==> config.mk <==
export PLATFORM = ihp-sg13g2
export DESIGN_NAME = majority_vote_tally_flat
export DESIGN_NICKNAME = d
export VERILOG_FILES = /design/src/rtl/majority_vote_tally_if.sv /design/src/rtl/majority_vote_tally.sv /design/src/flat_wrapper.sv
export SDC_FILE = /design/constraint.sdc
export NUM_CORES = 1
export LEC_CHECK = 0
export BUFFER_PORTS_ARGS = -buffer_cell sg13g2_buf_2
export CAP_MARGIN = 20
export CORE_ASPECT_RATIO = 1.25
export CORE_MARGIN = 22
export CORE_UTILIZATION = 25
export DETAILED_ROUTE_END_ITERATION = 10
export HOLD_SLACK_MARGIN = 0.05
export PLACE_DENSITY = 0.42
export SYNTH_ARGS = -nofsm -noshare
export SYNTH_HDL_FRONTEND = slang
export SYNTH_SLANG_ARGS = --single-unit
==> constraint.sdc <==
create_clock -name clk -period 1.6 [get_ports clk]
set_clock_uncertainty 0.1 [all_clocks]
set_input_delay 0.32 -clock clk [delete_from_list [all_inputs] [get_ports clk]]
set_output_delay 0.32 -clock clk [all_outputs]
set_load 0.02 [all_outputs]
==> src/rtl/majority_vote_tally_if.sv <==
// Voting bus between a requester and the majority_vote_tally block.
// master: drives start/vote_valid/vote_yes and observes the round status.
// slave : the tally block; observes requests and drives status and tallies.
//   start      - opens a round (honoured only when the block is idle)
//   vote_valid - per-voter vote strobe
//   vote_yes   - per-voter vote value (1 = yes)
//   busy       - round in progress (collecting or closing)
//   voted      - mask of voters counted this round
//   yes_count  - yes tally
//   no_count   - no tally
//   done       - one-cycle pulse when the round closes
//   result     - yes_count reached the threshold
//   timed_out  - round closed by timeout
interface majority_vote_tally_if #(
    parameter int unsigned N_VOTERS = 5
) ();
    localparam int unsigned CW = $clog2(N_VOTERS + 1);

    logic                start;
    logic [N_VOTERS-1:0] vote_valid;
    logic [N_VOTERS-1:0] vote_yes;
    logic                busy;
    logic [N_VOTERS-1:0] voted;
    logic [CW-1:0]       yes_count;
    logic [CW-1:0]       no_count;
    logic                done;
    logic                result;
    logic                timed_out;

    modport master (
        output start, vote_valid, vote_yes,
        input  busy, voted, yes_count, no_count, done, result, timed_out
    );

    modport slave (
        input  start, vote_valid, vote_yes,
        output busy, voted, yes_count, no_count, done, result, timed_out
    );
endinterface

==> src/rtl/majority_vote_tally.sv <==
// Sequential N-voter majority tally. A round opens on start, collects at most
// one vote per voter, and closes when everyone has voted or after TIMEOUT
// collect cycles. The round result and tallies are held until the next start.
// Ports:
//   clk     - rising-edge clock
//   reset_n - asynchronous active-low reset
//   bus     - majority_vote_tally_if slave modport (requests in, status out)
module majority_vote_tally #(
    parameter int unsigned N_VOTERS  = 5,
    parameter int unsigned THRESHOLD = 0,
    parameter int unsigned TIMEOUT   = 16
) (
    input  logic                  clk,
    input  logic                  reset_n,
    majority_vote_tally_if.slave  bus
);
    localparam int unsigned CW    = $clog2(N_VOTERS + 1);
    localparam int unsigned TW    = (TIMEOUT > 1) ? $clog2(TIMEOUT) : 1;
    localparam int unsigned EFF_T = (THRESHOLD != 0) ? THRESHOLD : (N_VOTERS / 2 + 1);
    localparam logic [TW-1:0] TIMER_LAST = TW'(TIMEOUT - 1);

    typedef enum logic [1:0] {
        S_IDLE    = 2'd0,
        S_COLLECT = 2'd1,
        S_DONE    = 2'd2
    } state_e;

    state_e              state_q, state_d;
    logic [N_VOTERS-1:0] voted_q, voted_d;
    logic [CW-1:0]       yes_q, yes_d;
    logic [CW-1:0]       no_q, no_d;
    logic [TW-1:0]       timer_q, timer_d;
    logic                busy_q, busy_d;
    logic                done_q, done_d;
    logic                result_q, result_d;
    logic                tmo_q, tmo_d;

    logic [N_VOTERS-1:0] new_mask;
    logic [CW-1:0]       yes_add;
    logic [CW-1:0]       no_add;

    // State and output registers
    always_ff @(posedge clk or negedge reset_n) begin
        if (!reset_n) begin
            state_q  <= S_IDLE;
            voted_q  <= '0;
            yes_q    <= '0;
            no_q     <= '0;
            timer_q  <= '0;
            busy_q   <= 1'b0;
            done_q   <= 1'b0;
            result_q <= 1'b0;
            tmo_q    <= 1'b0;
        end else begin
            state_q  <= state_d;
            voted_q  <= voted_d;
            yes_q    <= yes_d;
            no_q     <= no_d;
            timer_q  <= timer_d;
            busy_q   <= busy_d;
            done_q   <= done_d;
            result_q <= result_d;
            tmo_q    <= tmo_d;
        end
    end

    // Next-state and tally logic
    always_comb begin
        state_d  = state_q;
        voted_d  = voted_q;
        yes_d    = yes_q;
        no_d     = no_q;
        timer_d  = timer_q;
        busy_d   = busy_q;
        done_d   = 1'b0;
        result_d = result_q;
        tmo_d    = tmo_q;

        // First-time voters only; repeat votes from counted voters drop out here
        new_mask = bus.vote_valid & ~voted_q;
        yes_add  = '0;
        no_add   = '0;
        for (int unsigned i = 0; i < N_VOTERS; i++) begin
            if (new_mask[i]) begin
                if (bus.vote_yes[i]) begin
                    yes_add = yes_add + CW'(1);
                end else begin
                    no_add = no_add + CW'(1);
                end
            end
        end

        case (state_q)
            S_IDLE: begin
                if (bus.start) begin
                    state_d  = S_COLLECT;
                    voted_d  = '0;
                    yes_d    = '0;
                    no_d     = '0;
                    timer_d  = '0;
                    result_d = 1'b0;
                    tmo_d    = 1'b0;
                    busy_d   = 1'b1;
                end
            end

            S_COLLECT: begin
                voted_d = voted_q | new_mask;
                yes_d   = yes_q + yes_add;
                no_d    = no_q + no_add;
                timer_d = timer_q + TW'(1);
                // All-voted takes priority over a coincident timeout
                if (&voted_d) begin
                    state_d  = S_DONE;
                    done_d   = 1'b1;
                    tmo_d    = 1'b0;
                    result_d = (32'(yes_d) >= EFF_T);
                end else if (timer_q == TIMER_LAST) begin
                    state_d  = S_DONE;
                    done_d   = 1'b1;
                    tmo_d    = 1'b1;
                    result_d = (32'(yes_d) >= EFF_T);
                end
            end

            S_DONE: begin
                state_d = S_IDLE;
                busy_d  = 1'b0;
            end

            default: begin
                state_d = S_IDLE;
                busy_d  = 1'b0;
            end
        endcase
    end

    assign bus.busy      = busy_q;
    assign bus.voted     = voted_q;
    assign bus.yes_count = yes_q;
    assign bus.no_count  = no_q;
    assign bus.done      = done_q;
    assign bus.result    = result_q;
    assign bus.timed_out = tmo_q;
endmodule

==> src/flat_wrapper.sv <==
// flat-port wrapper written by rule: the top's interface ports become plain ports
module majority_vote_tally_flat 
#(
    parameter int unsigned N_VOTERS  = 5,
    parameter int unsigned THRESHOLD = 0,
    parameter int unsigned TIMEOUT   = 16
)
  (clk, reset_n, bus_start, bus_vote_valid, bus_vote_yes, bus_busy, bus_voted, bus_yes_count, bus_no_count, bus_done, bus_result, bus_timed_out);
  majority_vote_tally_if #(.N_VOTERS(N_VOTERS)) bus_i ();
  input  logic clk;
  input  logic reset_n;
  input wire logic [$bits(bus_i.start)-1:0] bus_start;
  input wire logic [$bits(bus_i.vote_valid)-1:0] bus_vote_valid;
  input wire logic [$bits(bus_i.vote_yes)-1:0] bus_vote_yes;
  output wire logic [$bits(bus_i.busy)-1:0] bus_busy;
  output wire logic [$bits(bus_i.voted)-1:0] bus_voted;
  output wire logic [$bits(bus_i.yes_count)-1:0] bus_yes_count;
  output wire logic [$bits(bus_i.no_count)-1:0] bus_no_count;
  output wire logic [$bits(bus_i.done)-1:0] bus_done;
  output wire logic [$bits(bus_i.result)-1:0] bus_result;
  output wire logic [$bits(bus_i.timed_out)-1:0] bus_timed_out;
  assign bus_i.start = bus_start;
  assign bus_i.vote_valid = bus_vote_valid;
  assign bus_i.vote_yes = bus_vote_yes;
  assign bus_busy = bus_i.busy;
  assign bus_voted = bus_i.voted;
  assign bus_yes_count = bus_i.yes_count;
  assign bus_no_count = bus_i.no_count;
  assign bus_done = bus_i.done;
  assign bus_result = bus_i.result;
  assign bus_timed_out = bus_i.timed_out;
  majority_vote_tally #(.N_VOTERS(N_VOTERS), .THRESHOLD(THRESHOLD), .TIMEOUT(TIMEOUT)) u_core (.clk(clk), .reset_n(reset_n), .bus(bus_i));
endmodule
Word-level counts from Yosys, hierarchy flattened
Index checks and enable logic that the tools add are counted.

Add/subtract/negate cells: 11. $lt $le $gt $ge: 1. Equal/unequal tests: 4. Mux-type cells: 43. Bitwise operators: 4. Reduce and logical (&&, ||, !) cells: 7.

Operator list (number): 2-to-1 mux 3 bit (18); adder 3 x 1 -> 3 bit (second input constant) (8); 2-to-1 mux 1 bit (12); one-hot mux 3 bit (2 select lines) (2); one-hot mux 5 bit (2 select lines) (1); one-hot mux 4 bit (2 select lines) (1); adder 3 bit (2); 2-to-1 mux 2 bit (3); one-hot mux 1 bit (2 select lines) (3); AND reduction 2 bit (3); AND 5 bit (1); 2-to-1 mux 5 bit (1); NOT 5 bit (1); bitwise OR 5 bit (1); AND reduction 5 bit (1); adder 4 x 1 -> 4 bit (second input constant) (1); == test 4 bit (second input constant) (1); 2-to-1 mux 4 bit (1); one-hot mux 2 bit (2 select lines) (1); >= comparator 3 x 2 -> 1 bit (second input constant) (1); != test 3 x 1 -> 1 bit (second input constant) (1); AND reduction 3 bit (1); == test 2 x 1 -> 1 bit (second input constant) (1); zero test 2 bit (1); other kinds (3) (3).

Bits in registers: 21. Input port bits: 13. Logic and storage cells: 79.

Depth between registers and ports, before layout
Gate-level depths: netlist (run 1).

Depth after elaboration: 20. Gate-level depth with buffers: 10. Mapped depth without buffers: 9.

Worst setup path before layout (run 1)
OpenSTA, ideal clock, no wires.

Kind: input to register. From: input bus_vote_valid[0]. To: register u_core.no_q[2] (netlist: u_core.bus.no_count[2]). Setup time: 0.122 ns. Data arrival time: 1.397 ns. Data required time: 1.378 ns. Slack: -0.019 ns. Cell stages on the path: 10. Buffers on the path: 1. Path through: nor2b_1 nand2b_1 buf_1 xor2_1 xnor2_1 xnor2_1 and4_1 nor3_2 and2_1 mux2_1.

Longest elaborated chain between the ends: 16.

Ends and longest elaborated chain: start, declared (RTL line flat_wrapper.sv:13) `input wire logic [$bits(bus_i.vote_valid)-1:0] bus_vote_valid;`; AND 5 bit (*) (RTL line majority_vote_tally.sv:80) `new_mask = bus.vote_valid & ~voted_q;`; 2-to-1 mux 3 bit (*) (RTL line majority_vote_tally.sv:84) `if (new_mask[i]) begin`; adder 3 x 1 -> 3 bit (RTL line majority_vote_tally.sv:88) `no_add = no_add + CW'(1);`; 2-to-1 mux 3 bit (RTL line majority_vote_tally.sv:85) `if (bus.vote_yes[i]) begin`; 2-to-1 mux 3 bit (*) (RTL line majority_vote_tally.sv:84); adder 3 x 1 -> 3 bit (RTL line majority_vote_tally.sv:88); 2-to-1 mux 3 bit (RTL line majority_vote_tally.sv:85); 2-to-1 mux 3 bit (*) (RTL line majority_vote_tally.sv:84); adder 3 x 1 -> 3 bit (RTL line majority_vote_tally.sv:88); 2-to-1 mux 3 bit (RTL line majority_vote_tally.sv:85); 2-to-1 mux 3 bit (*) (RTL line majority_vote_tally.sv:84); adder 3 x 1 -> 3 bit (RTL line majority_vote_tally.sv:88); 2-to-1 mux 3 bit (RTL line majority_vote_tally.sv:85); 2-to-1 mux 3 bit (*) (RTL line majority_vote_tally.sv:84); adder 3 bit (*) (RTL line majority_vote_tally.sv:110) `no_d = no_q + no_add;`; one-hot mux 3 bit (2 select lines) (*) (RTL line majority_vote_tally.sv:93) `case (state_q)`; end signal, assigned (RTL line majority_vote_tally.sv:58) `no_q <= no_d;`; end, declared (RTL line majority_vote_tally.sv:31) `logic [CW-1:0] no_q, no_d;`.

Every way passes the cells marked *; elsewhere a longest branch is shown, timed or not. A chain may end at the register's enable or synchronous reset.

Final worst setup path (run 1)
From: register u_core.voted_q[1] (netlist: u_core.bus.voted[1]). To: register u_core.result_q (netlist: u_core.bus.result).

Longest elaborated chain between the ends: 17. Elaborated cells between the ends (all ways): 21. Classes of those cells: add/sub (4); order compare (1); eq/ne (1); mux (10); bitwise (3); reduce/logical (2).

Ends and longest elaborated chain: start, declared (RTL line majority_vote_tally.sv:29) `logic [N_VOTERS-1:0] voted_q, voted_d;`; start signal, assigned (RTL line majority_vote_tally.sv:56) `voted_q <= voted_d;`; NOT 5 bit (RTL line majority_vote_tally.sv:80); AND 5 bit (RTL line majority_vote_tally.sv:80); 2-to-1 mux 3 bit (RTL line majority_vote_tally.sv:84); adder 3 x 1 -> 3 bit (RTL line majority_vote_tally.sv:86) `yes_add = yes_add + CW'(1);`; 2-to-1 mux 3 bit (RTL line majority_vote_tally.sv:85); 2-to-1 mux 3 bit (RTL line majority_vote_tally.sv:84); adder 3 x 1 -> 3 bit (RTL line majority_vote_tally.sv:86); 2-to-1 mux 3 bit (RTL line majority_vote_tally.sv:85); 2-to-1 mux 3 bit (RTL line majority_vote_tally.sv:84); adder 3 x 1 -> 3 bit (RTL line majority_vote_tally.sv:86); 2-to-1 mux 3 bit (RTL line majority_vote_tally.sv:85); 2-to-1 mux 3 bit (RTL line majority_vote_tally.sv:84); adder 3 bit (RTL line majority_vote_tally.sv:109) `yes_d = yes_q + yes_add;`; >= comparator 3 x 2 -> 1 bit (RTL line majority_vote_tally.sv:117, majority_vote_tally.sv:122); 2-to-1 mux 1 bit (RTL line majority_vote_tally.sv:118) `end else if (timer_q == TIMER_LAST) begin`; 2-to-1 mux 1 bit (RTL line majority_vote_tally.sv:113) `if (&voted_d) begin`; one-hot mux 1 bit (2 select lines) (RTL line majority_vote_tally.sv:93); end signal, assigned (RTL line majority_vote_tally.sv:62) `result_q <= result_d;`; end, declared (RTL line majority_vote_tally.sv:35) `logic result_q, result_d;`.

Several ways; a longest one is shown, not always the timed one. The select of a mux whose other input is x is not followed.

==> impl_metrics.json, run 1 <==
{
  "p_per_area_mw_per_mm2": 752,
  "ff2ff_path_depth": 12,
  "power_frac_clock": 0.096,
  "die_area_mm2": 0.0212,
  "p_switching_mw": 0.881,
  "setup_viol": 0,
  "switching_share": 0.350,
  "first_iter_violations": 35,
  "ir_drop_mv": 5.39,
  "fp.dieW_um": 135,
  "yosys_register_bits": 21,
  "hold_violations": 0,
  "rr_startpoint": "u_core.bus.voted[1]$_DFFE_PN0P_",
  "cts_buffer_depth": 2,
  "vias": 1480,
  "totalWireLength_mm": 5.90,
  "worstSetupEndpointType": "register",
  "first_pass_iters": 4,
  "design.core.area_mm2": 0.00989,
  "htreeDepth": 2,
  "fin_crit_ns": 1.52,
  "std_cell_rows": 29,
  "clock.fmax_ghz": 0.658,
  "start_kind": "register",
  "io-pin-count": 28,
  "r2r_setup_slack_ns": 0.08,
  "routed_via_density": 5.54,
  "internal_power_mw": 1.64,
  "grt_usage": 0.0394,
  "comb_power_share": 0.437,
  "maxSlewHeadroom": 0.863,
  "p_seq_frac": 0.466,
  "wl_per_cell_um": 22.1,
  "drv_fanout": 0,
  "maxCapViolCount": 0,
  "synth_warnings": 1,
  "grt-ovfl-total": 0,
  "min_path_cells": 2,
  "layout-drive-gt1-share": 0.221,
  "postCtsHoldBufs": 0,
  "fin_area_mm2": 0.00335,
  "antenna_found_initial": 0,
  "diodes": 0,
  "setup.worst_path.start": "u_core.bus.voted[1]$_DFFE_PN0P_",
  "area_growth_pct": 30.4,
  "synth_area_mm2": 0.00257,
  "grt_pass1_wl_mm": 9.21,
  "insertion_delay_ns": 0.19,
  "fin_crit_sh": 0.949,
  "grt_max_degree": 9,
  "hold_ws_ns": 0.203,
  "ant_nets": 0,
  "worstHoldStart": "u_core.bus.busy$_DFFE_PN0P_",
  "syn_avg_cell_area_um2": 14.1,
  "rsz0062_at_grt": "yes",
  "grt_pass1_vias": 1540,
  "dp_hpwl_mm": 4.88,
  "die_h_um": 157,
  "start_util": 0.260,
  "hold_end": "u_core.bus.busy$_DFFE_PN0P_",
  "placement.io_buffers": 27,
  "well_tap_count": 0,
  "route.detailed.drc": 0,
  "worstSetupPathType": "reg2reg",
  "leakagePower_nw": 418,
  "status": "finished clean",
  "synthDistinctLibCells": 31,
  "crit_required_ns": 1.57,
  "yosysSeqAreaShare": 0.401,
  "cts.sinks": 21,
  "cts_root_buf": "buf_4",
  "syn_nets": 195,
  "synth_cells": 182,
  "critPathMaxFanout": 3,
  "reg2reg_to": "u_core.bus.result$_DFFE_PN0P_",
  "clk_pin_slew_worst_paths_ns": 0.04,
  "cts_tree": "done",
  "routabilityCongestion": 0.502,
  "stdcell_count": 267,
  "critPathArrivalTime_ns": 1.49,
  "dpl_cell_area_mm2": 0.00318,
  "hold_path_class": "reg2reg",
  "placed_cells_incl_taps": 258,
  "max_slew.worst_pin.slew_ns": 0.343,
  "cts_made_buffers": 5,
  "maxSlewViolCount": 0,
  "nNetsFinal": 279
}
==> kinds of logic (layout without fill, tap and decap cells) <==
family / Yosys count / count (layout) / share of synthesized area
buffers and inverters: 20 / 105 / 0.0480
flip-flops: 21 / 21 / 0.401
AO/OA/AOI/OAI: 49 / 49 / 0.189
AND/OR/NAND/NOR: 78 / 78 / 0.282
XOR/XNOR: 13 / 13 / 0.0735
multiplexers: 1 / 1 / 0.00706
==> critical path, cell delays in order, from the launching register on <==
cell and delay (ns):
dfrbpq_2 0.20, nand3b_1 0.15, buf_2 0.13, buf_8 0.08, or3_1 0.15, a21oi_2 0.07
a21oi_2 0.04, nand3_1 0.07, and2_1 0.10, buf_1 0.07, nor2b_1 0.03, a221oi_1 0.14
a21oi_1 0.08
==> layout make-up <==
| type | count | area, um2 |
|---|---|---|
| flip-flops and latches | 21 | 1030 |
| clock inverters | 3 | 16.3 |
| multi-input cells | 141 | 1450 |
| inverters | 17 | 92.5 |
| repair buffers | 80 | 682 |
| fillers | 693 | 6540 |
| clock buffers | 5 | 72.6 |
==> cells in the mapped netlist (all sizes together) <==
cell / count / area share
buf: 3 / 0.012
nand4: 3 / 0.013
nand3: 8 / 0.028
nor2b: 12 / 0.048
or3: 1 / 0.0049
and2: 4 / 0.014
dfrbpq: 21 / 0.40
and4: 1 / 0.0057
xor2: 5 / 0.028
nor2: 18 / 0.052
nand3b: 4 / 0.020
nor4: 2 / 0.0085
or4: 2 / 0.011
inv: 17 / 0.036
mux2: 1 / 0.0071
nand2b: 5 / 0.018
a21o: 2 / 0.0099
or2: 2 / 0.0071
and3: 1 / 0.0049
a21oi: 16 / 0.057
nor3: 2 / 0.0099
o21ai: 16 / 0.057
xnor2: 8 / 0.045
a22oi: 13 / 0.055
nand2: 13 / 0.037
a221oi: 2 / 0.011
==> repair_timing <==
item / CTS / global route
setup buffers: 0 / 2
resized for setup: 0 / 17
endpoints found under the setup margin: 0 / 5
==> through the flow <==
stage / power, mW / TNS (ns) / setup WS (ns) / util
3_3_place_gp: 2.27 / -0.436 / -0.104 / 0.322
3_5_place_dp: 2.26 / -0.457 / -0.131 / 0.322
6_report: 2.52 / 0 / 0.0810 / 0.339
4_1_cts: 2.51 / 0 / 0.0671 / 0.331
2_1_floorplan: 1.83 / -0.00276 / -0.00276 / -
5_1_grt: 2.71 / -0.111 / -0.0430 / 0.339
==> worst max path at each step <==
| stage | to | depth (start not counted) | slack [ns] |
|---|---|---|---|
| after floorplan | u_core.bus.no_count[2]$_DFFE_PN0P_ | 9 | -0.003 |
| after global placement | u_core.bus.no_count[2]$_DFFE_PN0P_ | 11 | -0.10 |
| after detailed placement | u_core.bus.no_count[1]$_DFFE_PN0P_ | 12 | -0.13 |
| after CTS | u_core.bus.no_count[1]$_DFFE_PN0P_ | 12 | 0.07 |
| after global routing | u_core.bus.yes_count[1]$_DFFE_PN0P_ | 10 | -0.04 |
| final | u_core.bus.result$_DFFE_PN0P_ | 12 | 0.08 |
==> state kept, by name, summed over array words and instances, names as in the netlist <==
register,count
u_core.bus.no_count,3
u_core.bus.done,1
u_core.bus.yes_count,3
u_core.bus.timed_out,1
u_core.bus.voted,5
u_core.state_q,2
u_core.timer_q,4
u_core.bus.result,1
u_core.bus.busy,1
==> power by group through the flow <==
stage / Clock, mW / Combinational, mW / Sequential [mW]
6_report: 0.243 / 1.10 / 1.17
5_1_grt: 0.272 / 1.23 / 1.21
4_1_cts: 0.251 / 1.10 / 1.16
3_5_place_dp: 0 / 1.10 / 1.17
3_3_place_gp: 0 / 1.10 / 1.17
2_1_floorplan: 0 / 0.611 / 1.22
==> layout by cell type, fill, tap and decap left out, drive strengths merged, types with 2 or more instances in the layout <==
cell | Yosys | layout
buf | 3 | 85
dfrbpq | 21 | 21
inv | 17 | 20
nor2 | 18 | 18
o21ai | 16 | 16
a21oi | 16 | 16
a22oi | 13 | 13
nand2 | 13 | 13
nor2b | 12 | 12
nand3 | 8 | 8
xnor2 | 8 | 8
xor2 | 5 | 5
nand2b | 5 | 5
nand3b | 4 | 4
and2 | 4 | 4
nand4 | 3 | 3
or2 | 2 | 2
nor4 | 2 | 2
a221oi | 2 | 2
a21o | 2 | 2
or4 | 2 | 2
nor3 | 2 | 2
==> layer usage <==
layer / vias to the layer above / wire (um) / global-route usage
Metal5: - / 0 / 0
Metal4: 0 / 92 / 0
Metal3: 12 / 2530 / 0.0652
Metal2: 646 / 3280 / 0.0964
Metal1: 822 / - / -
(Power assumes the default switching activity.)
==> run 2, diff against run 1 <==
- ABC_AREA: unset -> 1
- CTS_BUF_LIST: unset -> sg13g2_buf_4 sg13g2_buf_8 sg13g2_buf_16
==> impl_metrics.json, run 2 <==
{
  "ant_nets": 0,
  "cts_made_buffers": 5,
  "vias": 1301,
  "routed_via_density": 5.16,
  "grt_pass1_wl_mm": 7.93,
  "synth_area_leaders": "dfrbpq_1, nand2_1, inv_1",
  "synth_cells": 185,
  "totalWireLength_mm": 5.06,
  "max_slew.worst_pin.slew_ns": 0.209,
  "htreeDepth": 2,
  "placed_cells_incl_taps": 240,
  "syn_nets": 198,
  "yosysMostFrequentCell": "nand2_1",
  "stdcell_count": 252,
  "placement.io_buffers": 27,
  "fp.dieW_um": 132,
  "grt_usage": 0.0353,
  "fin_ws_ns": 0.0953,
  "fin_util": 0.315,
  "fin_crit_ns": 1.50,
  "insertion_delay_ns": 0.19,
  "drv_fanout": 0,
  "synth_area_mm2": 0.00244,
  "rr_startpoint": "u_core.bus.voted[0]$_DFFE_PN0P_",
  "dp_hpwl_mm": 4.06,
  "diodes": 0,
  "crit_required_ns": 1.58,
  "place_ws_ns": -0.0676,
  "yosys.area.top_type": "dfrbpq_1",
  "internal_power_mw": 1.56,
  "grt-ovfl-total": 0,
  "layout.cells.most_common": "nand2_1",
  "start_kind": "register",
  "cts_tree": "done",
  "cpPeakStageDelay_ns": 0.20,
  "nNetsFinal": 264,
  "die_h_um": 154,
  "setup.worst_path.start": "u_core.bus.voted[0]$_DFFE_PN0P_",
  "yosysSeqAreaShare": 0.422,
  "cp_num_buf_inv": 1,
  "ff2ff_path_depth": 13,
  "dr_wl_metal3_mm": 2.34,
  "maxSlewViolCount": 0,
  "synth_commonest_cells": "nand2_1, inv_1, dfrbpq_1",
  "critPathArrivalTime_ns": 1.48,
  "std_cell_rows": 29,
  "worstSetupPathType": "reg2reg",
  "wirelength_metal2_mm": 2.71,
  "dr_wl_metal4_um": 5,
  "r2r_setup_slack_ns": 0.1,
  "grt_max_degree": 8,
  "wl_per_cell_um": 20.1,
  "syn_avg_cell_area_um2": 13.2,
  "fin_crit_sh": 0.940,
  "critPathSlowestCell": "dfrbpq_2",
  "crit_path_frequent_cell": "nand2_2",
  "power_frac_clock": 0.106,
  "critPathMaxFanout": 4,
  "clk_pin_slew_worst_paths_ns": 0.05,
  "design.core.area_mm2": 0.00963,
  "cts_buffer_depth": 2,
  "io-pin-count": 28,
  "setup_viol": 0,
  "p_switching_mw": 0.822,
  "p_seq_frac": 0.481,
  "antenna_found_initial": 0,
  "synth_warnings": 1,
  "comb_power_share": 0.413,
  "die_area_mm2": 0.0204,
  "status": "finished clean",
  "ys.flop_type": "dfrbpq_1",
  "cp_top_family": "XOR/XNOR gates",
  "cp_num_cells": 13,
  "cts_root_buf": "buf_4",
  "reg2reg_to": "u_core.bus.no_count[1]$_DFFE_PN0P_",
  "p_per_area_mw_per_mm2": 788,
  "first_iter_violations": 54,
  "hold_violations": 0,
  "routabilityCongestion": 0.498,
  "worstSetupEndpointType": "register",
  "hold_ws_ns": 0.206,
  "synthDistinctLibCells": 27,
  "leakagePower_nw": 415,
  "route.detailed.drc": 0,
  "grt_pass1_vias": 1339,
  "rsz0062_at_grt": "yes",
  "yosys_register_bits": 21,
  "ir_drop_mv": 4.43,
  "clock.fmax_ghz": 0.665,
  "well_tap_count": 0,
  "maxSlewHeadroom": 0.917,
  "maxCapViolCount": 0,
  "start_util": 0.253,
  "first_pass_iters": 4,
  "yosysTopAreaCellShare": 0.422,
  "crit_chain": "inv_4, nand2_2, nor2_2, nand2_2, nand2_2, xnor2_1, nand2_2, xor2_1, xnor2_1, xnor2_1, a21oi_1, o21ai_1, nand2_1",
  "hold_path_class": "reg2reg",
  "cts.sinks": 21,
  "switching_share": 0.344,
  "largest_reg_flops": 5,
  "final_cell_mix": "nand2_1, buf_1, inv_1, buf_2, dfrbpq_1",
  "crit_path_end": "u_core.bus.no_count[1]$_DFFE_PN0P_",
  "layout-drive-gt1-share": 0.214,
  "area_growth_pct": 24.3
}
run 2: changes by cell type in the layout (fill, tap and decap cells not counted), moves of 5 or more:
cell | previous run | this run
a22oi_1 | 13 | 3
nor2b_2 | 6 | 1
inv_1 | 20 | 28
buf_1 | 43 | 32
nand2_1 | 10 | 36
buf_2 | 34 | 28
o21ai_1 | 16 | 11
run 2: power by group through the flow:
stage	logic [mW]	clock network (mW)	registers, mW
6_report	0.987	0.252	1.15
2_1_floorplan	0.543	0	1.23
3_3_place_gp	0.984	0	1.16
3_5_place_dp	0.978	0	1.16
5_1_grt	1.13	0.283	1.17
4_1_cts	0.989	0.260	1.15
run 2: worst min-delay path by stage:
stage	start	depth (start not counted)	end	slack [ns]
after floorplan	u_core.timer_q[3]$_DFFE_PN0P_	2	u_core.timer_q[3]$_DFFE_PN0P_	0.18
after global placement	u_core.bus.timed_out$_DFFE_PN0P_	2	u_core.bus.timed_out$_DFFE_PN0P_	0.19
after detailed placement	u_core.bus.timed_out$_DFFE_PN0P_	2	u_core.bus.timed_out$_DFFE_PN0P_	0.19
after CTS	u_core.bus.result$_DFFE_PN0P_	2	u_core.bus.result$_DFFE_PN0P_	0.21
after global routing	u_core.timer_q[0]$_DFFE_PN0P_	2	u_core.timer_q[0]$_DFFE_PN0P_	0.23
final	u_core.bus.result$_DFFE_PN0P_	2	u_core.bus.result$_DFFE_PN0P_	0.21
run 2: cell type report:
type                            instances  area [um2]
Clock buffer                            5        72.6
Clock inverter                          3        16.3
Fill cell                             693        6600
Inverter                               29         180
Multi-Input combinational cell        134        1240
Sequential cell                        21        1030
Timing Repair Buffer                   60         486
run 2: metrics by stage:
stage | setup TNS (ns) | total power, mW | area [um2]
detailed placement | -0.188 | 2.13 | 2890
CTS | 0 | 2.39 | 2980
global placement | -0.259 | 2.14 | 2890
floorplan | 0 | 1.77 | 2440
global route | -0.0976 | 2.58 | 3030
finish | 0 | 2.39 | 3030
run 2: cell families (layout without fill, tap and decap cells):
kind of cell	after synthesis	after routing	share of synthesized area
compound gates	30	30	0.117
buf+inv	30	97	0.0767
xor+xnor	9	9	0.0536
flops	21	21	0.422
simple gates	95	95	0.331
run 2: what timing repair did:
action / 4_1_cts / 5_1_grt
gates resized for setup: 0 / 8
hold buffers: 0 / 0
setup endpoints to repair: 0 / 5
setup buffers: 0 / 4
run 2: layer usage:
| layer | global-route usage | part of all wire | up-vias |
|---|---|---|---|
| Metal3 | 0.0566 | 0.46 | 2 |
| Metal2 | 0.0882 | 0.54 | 559 |
| Metal1 | - | - | 740 |
| Metal4 | 0 | 0.00099 | 0 |
| Metal5 | 0 | 0 | - |
run 2: tightest hold or removal path, delay by kind of cell (launching register included):
kind	cells	cell delay [ns]
flops	1	0.18
simple gates	1	0.06
compound gates	1	0.04
